--- config.mk ---
export PLATFORM = ihp-sg13g2
export DESIGN_NAME = serial_to_parallel
export DESIGN_NICKNAME = d
export VERILOG_FILES = /design/src/rtl/s2p_defs_pkg.sv /design/src/rtl/s2p_bit_counter.sv /design/src/rtl/serial_to_parallel.sv
export SDC_FILE = /design/constraint.sdc
export NUM_CORES = 1
export LEC_CHECK = 0
export ABC_AREA = 1
export BUFFER_PORTS_ARGS = -buffer_cell sg13g2_buf_2
export CAP_MARGIN = 30
export CORE_UTILIZATION = 56
export DETAILED_ROUTE_END_ITERATION = 6
export PLACE_DENSITY = 0.81
export RECOVER_POWER = 50
export SYNTH_ARGS = -nofsm -noshare
export SYNTH_HDL_FRONTEND = slang
export SYNTH_HIERARCHICAL = 1
export SYNTH_SLANG_ARGS = --single-unit
--- constraint.sdc ---
create_clock -name clock -period 1.35 [get_ports clock]
set_clock_uncertainty 0.1 [all_clocks]
set_input_delay 0.2025 -clock clock [delete_from_list [all_inputs] [get_ports clock]]
set_output_delay 0.2025 -clock clock [all_outputs]
set_load 0.03 [all_outputs]
--- src/rtl/s2p_defs_pkg.sv ---
// Shared definitions for the serial-to-parallel receiver: collector states and default word length.
package s2p_defs;

    typedef enum logic {
        S_IDLE  = 1'b0,
        S_SHIFT = 1'b1
    } state_e;

    localparam int unsigned DEFAULT_WIDTH = 8;

endpackage

--- src/rtl/s2p_bit_counter.sv ---
// Bits-received counter: synchronous clear beats enable, flags the last bit position of a word.
module s2p_bit_counter
    import s2p_defs::*;
#(
    parameter int unsigned WIDTH = DEFAULT_WIDTH,
    parameter int unsigned CW    = $clog2(WIDTH)
) (
    input  logic          clk_i,
    input  logic          clear_i,
    input  logic          en_i,
    output logic [CW-1:0] count_o,
    output logic          tc_c_o
);

    logic [CW-1:0] count_q;

    always_ff @(posedge clk_i) begin
        if (clear_i) begin
            count_q <= '0;
        end else if (en_i) begin
            count_q <= count_q + CW'(1);
        end
    end

    assign count_o = count_q;
    assign tc_c_o  = (count_q == CW'(WIDTH - 1));

endmodule

--- src/rtl/serial_to_parallel.sv ---
// Serial-to-parallel word collector with per-word bit order and a one-entry valid/ack output slot.
module serial_to_parallel
    import s2p_defs::*;
#(
    parameter int unsigned WIDTH = DEFAULT_WIDTH,
    parameter int unsigned CW    = $clog2(WIDTH)
) (
    input  logic             clock,
    input  logic             reset_value,
    input  logic             sin,
    input  logic             sin_valid,
    input  logic             asright,
    input  logic             flush,
    input  logic             q_ack,
    output logic [WIDTH-1:0] q,
    output logic             q_valid,
    output logic             busy,
    output logic [CW-1:0]    bit_count,
    output logic             overrun
);

    state_e           state_q;
    logic             dir_q;
    logic [WIDTH-1:0] sr_q;
    logic [WIDTH-1:0] q_q;
    logic             q_valid_q;
    logic             overrun_q;

    logic             accept_c;
    logic             last_c;
    logic             complete_c;
    logic             dir_c;
    logic [WIDTH-1:0] base_c;
    logic [WIDTH-1:0] shifted_c;

    assign accept_c   = sin_valid & ~flush;
    assign complete_c = (state_q == S_SHIFT) & accept_c & last_c;

    // First bit of a word uses the live asright on an empty register; later bits use the latch.
    assign dir_c     = (state_q == S_IDLE) ? asright : dir_q;
    assign base_c    = (state_q == S_IDLE) ? '0 : sr_q;
    assign shifted_c = dir_c ? {sin, base_c[WIDTH-1:1]} : {base_c[WIDTH-2:0], sin};

    s2p_bit_counter #(
        .WIDTH (WIDTH),
        .CW    (CW)
    ) u_bit_counter (
        .clk_i   (clock),
        .clear_i (reset_value | flush | complete_c),
        .en_i    (accept_c),
        .count_o (bit_count),
        .tc_c_o  (last_c)
    );

    always_ff @(posedge clock) begin
        if (reset_value) begin
            state_q   <= S_IDLE;
            dir_q     <= 1'b0;
            sr_q      <= '0;
            q_q       <= '0;
            q_valid_q <= 1'b0;
            overrun_q <= 1'b0;
        end else begin
            case (state_q)
                S_IDLE: begin
                    if (accept_c) begin
                        state_q <= S_SHIFT;
                        dir_q   <= asright;
                        sr_q    <= shifted_c;
                    end
                end
                S_SHIFT: begin
                    if (flush || complete_c) begin
                        state_q <= S_IDLE;
                        sr_q    <= '0;
                    end else if (sin_valid) begin
                        sr_q <= shifted_c;
                    end
                end
                default: state_q <= S_IDLE;
            endcase

            // Single-entry slot: a same-cycle ack makes room, otherwise the new word is lost.
            if (complete_c) begin
                if (!q_valid_q || q_ack) begin
                    q_q       <= shifted_c;
                    q_valid_q <= 1'b1;
                end else begin
                    overrun_q <= 1'b1;
                end
            end else if (q_ack) begin
                q_valid_q <= 1'b0;
            end
        end
    end

    assign q         = q_q;
    assign q_valid   = q_valid_q;
    assign busy      = (state_q == S_SHIFT);
    assign overrun   = overrun_q;

endmodule
[After elaboration in Yosys (flattened, before gate mapping)]
Index checks and enable logic that the tools add are counted.
Operators by class
  bitwise gates (word level): 8
  div/mod/pow operators: 0
  shift-type cells: 0
  magnitude comparators: 0
  mux-type cells: 13
  equal/unequal tests: 4
  add/subtract/negate cells: 1
  reductions and logical operators: 9
  multipliers: 0
Operators with widths (count)
  $mux 8: 5
  $pmux 8 s2: 1
  $reduce_and 2->1: 5
  $mux 1: 6
  $add 3x1->3 const B: 1
  $and 1x1->1: 3
  $eq 3x3->1 const B: 1
  $ne 3x2->1 const B: 1
  $not 1->1: 3
  $logic_or 1x1->1: 2
  $ne 2x1->1 const B: 1
  $ne 2x2->1 const B: 1
  $or 1x1->1: 2
  $pmux 1 s2: 1
  $reduce_bool 2->1: 1
  $logic_not 1->1: 1
Word-level totals
  flip-flop bits (word level): 23
  memory bits (writable): 0
  latch bits: 0
  memory bits (read-only): 0
  logic and storage cells: 42
  memories kept: 0

[Longest topological paths before layout]
Gate-level depths: netlist of the first run.
  word-level depth: 7
  mapped depth: 8

[By module]
The synthesis of the first run kept the hierarchy.
Modules (own cells, without submodules)
  serial_to_parallel: instances 1, sequential area each 979.8 um^2, cells an instance 139, area each 1961.3 um^2
  s2p_bit_counter: instances 1, sequential area each 147.0 um^2, cells an instance 19, area each 279.4 um^2

[Least setup slack after synthesis of the first run]
No wires, ideal clock.
  path type: register -> register
  start point: register u_bit_counter.count_q[0], in the netlist u_bit_counter/count_o[0]
  end point: register q_q[3], in the netlist q[3]
  arrival: 0.953 ns
  cell stages (with the launch flop): 9
  data required time: 1.132 ns
  path slack: 0.179 ns
  period minus slack after synthesis: 1.171 ns
  path through: dfrbpq_1 > and3_1 > inv_1 > nor3_2 > nand2_2 > buf_8 > nand2_2 > nand2_2 > nor2_2
On the way
  word-level cells in the longest chain between the ends: 3
RTL lines
  start: declaration: RTL line s2p_bit_counter.sv:15  | logic [CW-1:0] count_q;
  start signal: assignment: RTL line s2p_bit_counter.sv:21  | count_q <= count_q + CW'(1);
  $eq 3x3->1: RTL line s2p_bit_counter.sv:26  | assign tc_c_o = (count_q == CW'(WIDTH - 1));
  named net last_c: RTL line serial_to_parallel.sv:30  | logic last_c;
  $and 1x1->1: RTL line serial_to_parallel.sv:37  | assign complete_c = (state_q == S_SHIFT) & accept_c & last_c;
  $reduce_and 2->1 (no line)
  end signal: assignment: RTL line serial_to_parallel.sv:86  | q_q <= shifted_c;
  end: declaration: RTL line serial_to_parallel.sv:25  | logic [WIDTH-1:0] q_q;
The timed path passes the listed nets, and every way through them passes these cells.
A chain may end at the register's enable or synchronous reset.

[Worst setup path in the final report of the first run]
  start point: register u_bit_counter.count_q[0], in the netlist u_bit_counter/count_o[0]
  end point: register q_q[5], in the netlist q[5]
The elaborated chain is that of the path after synthesis.

==> results of run 1 <==
registers in the layout (all words and copies together), names as in the netlist:
register / cells
u_bit_counter/count_o: 3
overrun: 1
sr_q: 8
q: 8
busy: 1
q_valid: 1
dir_q: 1
metrics by stage:
| stage | hold WS [ns] | std cells | power (mW) | utilization | cell area, um^2 |
|---|---|---|---|---|---|
| after floorplan | 0.155 | 179 | 0.985 | - | 2390 |
| after global placement | 0.186 | 202 | 1.00 | 0.677 | 2570 |
| after detailed placement | 0.186 | 202 | 1.00 | 0.677 | 2570 |
| after CTS | 0.0434 | 208 | 1.21 | 0.690 | 2620 |
| after global routing | 0.0301 | 208 | 1.24 | 0.684 | 2600 |
| final | 0.0563 | 208 | 1.20 | 0.684 | 2600 |
cell type report:
type / instances / area share
flip-flops and latches: 23 / 0.433
clock inverters: 1 / 0.00209
repair buffers: 27 / 0.0809
multi-input cells: 107 / 0.353
inverters: 22 / 0.0488
clock buffers: 5 / 0.0174
tie cells: 23 / 0.0642
path summary, 6_finish.rpt:
check / from / end / slack (ns) / cells after the start
max: u_bit_counter/count_o[0] / q[5] / 0.16 / 8
min: reset_value / overrun / 0.06 / 2
max reg2reg: u_bit_counter/count_o[0] / q[5] / 0.16 / 8
min reg2reg: overrun / overrun / 0.20 / 2
kinds of logic after synthesis:
logic type      synth area share
simple gates               0.315
buf+inv                   0.0810
flops                      0.503
compound gates            0.0947
other cells              0.00648
power by group through the flow:
stage	Combinational (mW)	Clock, mW	Sequential (mW)
2_1_floorplan	0.0398	0	0.945
3_3_place_gp	0.0593	0	0.943
3_5_place_dp	0.0609	0	0.943
4_1_cts	0.0611	0.220	0.925
5_1_grt	0.0710	0.248	0.922
6_report	0.0622	0.210	0.925
cell usage after synthesis:
cell type   n
a21oi_1    13
a21oi_2     2
a22oi_1     1
and3_1      1
buf_1       1
buf_2       1
buf_4       1
buf_8       1
dfrbpq_1   23
inv_1      20
inv_2       1
inv_4       1
nand2_1    36
nand2_2     7
nand2b_1    2
nand3_1    10
nor2_1     19
nor2_2      4
nor2b_1     1
nor2b_2     1
nor3_1      3
nor3_2      1
o21ai_1     6
tiehi       2
routing by layer:
layer   wire [um]  vias up  global-route usage  part of all wire
Metal5          0        -                   0                 0
Metal4         92        0                   0             0.027
Metal3       1340       17              0.0727              0.39
Metal2       2000      440               0.160              0.58
Metal1          -      585                   -                 -
worst max-delay path, cell delays in order (launching register included):
cell	delay, ns
dfrbpq_1	0.24
and3_1	0.18
inv_1	0.05
nor3_2	0.11
nand2_2	0.08
buf_2	0.13
nand2_1	0.05
nand2_1	0.05
nor2_1	0.07
==> flow_summary.json, run 1 <==
{
  "cts.htree.levels": 2,
  "final_max_slew_viol_count": 0,
  "slew_headroom": 0.913,
  "antenna_cells": 0,
  "clkTransAtPathRegs_ns": 0.07,
  "core_area_um2": 3800,
  "clockBufferDepth": 2,
  "yosysWarnings": 4,
  "power_frac_comb": 0.052,
  "vias_per_cell": 5.01,
  "die_area_um2": 9650,
  "setup_violations": 0,
  "worstHoldPathType": "in2reg",
  "io_pins": 21,
  "crit_fanout": 8,
  "die_w_um": 98.3,
  "syn_inst": 158,
  "final_common_cell": "nand2_1",
  "start_util": 0.589,
  "cp-end-kind": "flop",
  "p_seq_frac": 0.773,
  "crit_type": "reg2reg",
  "cts_buffers": 5,
  "grt_pass1_wl_um": 5750,
  "irDropWorstVdd_uv": 4090,
  "cts_resized": 0,
  "syn2layout_area_growth_pct": 16.0,
  "sw_frac_of_total": 0.152,
  "fill_cells": 216,
  "post-cts-setup-buffers": 0,
  "first_global_vias": 1000,
  "first_iter_violations": 39,
  "drcViolationCount": 0,
  "synth_top_area_share": 0.503,
  "p_leak_nw": 80.2,
  "yosysTopAreaCell": "dfrbpq_1",
  "nNetsFinal": 216,
  "firstDrtPassIters": 4,
  "p_per_area_nw_per_um2": 461,
  "power_frac_clock": 0.175,
  "wirelength_um": 3430,
  "fin_ws_ns": 0.156,
  "fin_setup_tns_ns": 0,
  "grt_overflow": 0,
  "grt_usage": 0.0552,
  "min_period_ns": 1.19,
  "dp_worst_setup_slack_ns": 0.180,
  "ys_seq_elements": 23,
  "worst_pin_slew_ns": 0.219,
  "ys_seq_area_frac": 0.503,
  "yosysUniqueCellTypes": 24,
  "synth_area_leaders": "dfrbpq_1 50%, nand2_1 12%, nor2_1 6.2%",
  "cts_tree": "done",
  "grt_start_max_net_pins": 9,
  "vias": 1042,
  "fp-row-count": 16,
  "fin_crit_sh": 0.884,
  "fmaxAchievable_mhz": 838,
  "final_antenna_net_count": 0,
  "status": "finished, final reports clean",
  "die_y_um": 98.3,
  "ff_latch_area_um2": 1130,
  "post_drt_wl_per_cell_um": 16.5,
  "io_buffers": 20,
  "rsz0062_at_grt": "false",
  "multi_input_area_um2": 918,
  "clk_latency_ns": 0.19,
  "drive_gt1_frac": 0.144,
  "p_switching_mw": 0.183,
  "hold_viol": 0,
  "cp.arrival_ns": 1.16,
  "netlist_area_um2": 2240,
  "cts_hold_buffers": 0,
  "layout_common_cells": "36 x nand2_1, 23 x dfrbpq_1, 23 x tiehi, 21 x inv_1",
  "n_tap_cell": 0,
  "hpwl_um": 2890,
  "cp-start-kind": "flop",
  "antenna_found_initial": 0,
  "worstPathRequired_ns": 1.31,
  "p_int_mw": 1.02,
  "cts_num_sinks": 23,
  "place.gp.congestion": 0.436,
  "maxCapViolCount": 0,
  "cts-root-buf": "buf_2",
  "drv_fanout": 0,
  "syn_area_per_cell_um2": 14.2
}
(Power assumes the default switching activity.)
==> run 2, diff against run 1 <==
==> constraint.sdc (replaced) <==
create_clock -name clock -period 1.35 [get_ports clock]
set_clock_uncertainty 0.1 [all_clocks]
set_input_delay 0 -clock clock [delete_from_list [all_inputs] [get_ports clock]]
set_output_delay 0 -clock clock [all_outputs]
set_load 0.03 [all_outputs]
==> run 2 against run 1 <==
Effect of this change:
- first-iteration DRC count grew 44%
- clock power is essentially flat
- critical path depth is the same
- total power grew 0.78%
- count of clock-buffer cells in the layout is the same
- sequential power is essentially flat
- cell area grew 4.7%
- via count grew 4.1%
- sequential share of layout area shrank 1.7 points
- die area is the same
- hold slack lost 0.018 ns
==> flow_summary.json, run 2 (synthesized netlist as in run 1, its figures left out) <==
{
  "status": "finished, final reports clean",
  "place.gp.congestion": 0.436,
  "power_frac_clock": 0.173,
  "grtUsagemetal2": 0.166,
  "vias": 1085,
  "p_seq_frac": 0.767,
  "final_max_slew_viol_count": 0,
  "die_y_um": 98.3,
  "cts.htree.levels": 2,
  "clockBufferDepth": 2,
  "p_switching_mw": 0.184,
  "fin_hold_ws_ns": 0.0379,
  "firstDrtPassIters": 4,
  "worstPathRequired_ns": 1.32,
  "final_common_cell": "nand2_1",
  "first_iter_violations": 56,
  "grt_overflow": 0,
  "post_drt_wl_per_cell_um": 16.7,
  "die_area_um2": 9650,
  "drcViolationCount": 0,
  "start_util": 0.589,
  "grt_usage": 0.0571,
  "hold_viol": 0,
  "layout_common_cells": "36 x nand2_1, 24 x buf_1, 23 x tiehi, 21 x inv_1, 20 x dfrbpq_1",
  "cp.arrival_ns": 1.24,
  "sw_frac_of_total": 0.152,
  "busiest_layer": "Metal2",
  "grt_start_max_net_pins": 9,
  "setup_violations": 0,
  "nNetsFinal": 225,
  "vias_per_cell": 5.00,
  "fin_setup_tns_ns": 0,
  "slew_headroom": 0.913,
  "min_period_ns": 1.27,
  "cts-root-buf": "buf_2",
  "clkTransAtPathRegs_ns": 0.07,
  "p_int_mw": 1.02,
  "rsz0062_at_grt": "false",
  "hpwl_um": 2890,
  "io_pins": 21,
  "n_tap_cell": 0,
  "syn2layout_area_growth_pct": 21.5,
  "cts_num_sinks": 23,
  "maxCapViolCount": 0,
  "power_frac_comb": 0.060,
  "worst_pin_slew_ns": 0.217,
  "crit_fanout": 3,
  "dp_worst_setup_slack_ns": 0.180,
  "irDropWorstVdd_uv": 4080,
  "fp-row-count": 16,
  "antenna_found_initial": 0,
  "worstHoldPathType": "in2reg",
  "grt_util_metal3": 0.0747,
  "fin_ws_ns": 0.0773,
  "cp-end-kind": "flop",
  "final_antenna_net_count": 0,
  "core_area_um2": 3800,
  "cp-start-kind": "input port",
  "antenna_cells": 0,
  "clk_latency_ns": 0.19,
  "cts_buffers": 5,
  "first_global_vias": 1028,
  "p_per_area_nw_per_um2": 443,
  "p_leak_nw": 74.8,
  "fmaxAchievable_mhz": 786,
  "grt_pass1_wl_um": 5970,
  "crit_type": "in2reg",
  "io_buffers": 20,
  "fin_crit_sh": 0.943,
  "wirelength_um": 3630,
  "drv_fanout": 0,
  "die_w_um": 98.3,
  "grt_use_metal4": 0,
  "drive_gt1_frac": 0.147,
  "cts_tree": "done"
}
==> run 2: repair_timing <==
action | in CTS | in global routing
setup endpoints to repair | 0 | 1
hold buffers | 6 | 0
setup buffers | 0 | 3
hold endpoints to repair | 7 | 0
gates resized for setup | 0 | 4
==> run 2: power groups by stage <==
stage | Combinational, mW | Clock, mW | Sequential, mW
2_1_floorplan | 0.0398 | 0 | 0.945
3_3_place_gp | 0.0593 | 0 | 0.943
3_5_place_dp | 0.0609 | 0 | 0.943
4_1_cts | 0.0698 | 0.220 | 0.925
5_1_grt | 0.0816 | 0.247 | 0.923
6_report | 0.0725 | 0.209 | 0.926
==> run 2: final timing paths <==
kind | start | depth (start not counted) | slack [ns] | endpoint
max | flush | 8 | 0.08 | overrun
min reg2reg | sr_q[0] | 2 | 0.22 | sr_q[0]
max reg2reg | u_bit_counter/count_o[2] | 6 | 0.08 | overrun
min | sin_valid | 5 | 0.04 | sr_q[6]
==> run 2: critical path, cell delays in order <==
cell and delay, ns:
dlygate4sd3_1 0.36, buf_1 0.11, inv_4 0.04, nand2_2 0.07, nor3_2 0.12, nand2b_1 0.09, a21oi_1 0.08, dlygate4sd3_1 0.38
==> run 2: cell type report <==
cell class / instances / area, um^2
fill: 207 / 1080
timing repair buffer: 36 / 327
inverter: 22 / 127
clock inverter: 1 / 5.44
tie: 23 / 167
multi-input combinational: 107 / 918
sequential: 23 / 1130
clock buffer: 5 / 45.4
==> run 2: stage by stage <==
stage                      util  total power, mW  cell area [um^2]  cells
final                     0.716             1.21              2720    217
after floorplan               -            0.985              2390    179
after global routing      0.716             1.25              2720    217
after detailed placement  0.677             1.00              2570    202
after CTS                 0.716             1.21              2720    214
after global placement    0.677             1.00              2570    202
==> run 2: layer usage <==
layer | vias up | routed length, um
Metal2 | 454 | 2080
Metal3 | 28 | 1380
Metal4 | 0 | 160
Metal5 | - | 0
Metal1 | 603 | -
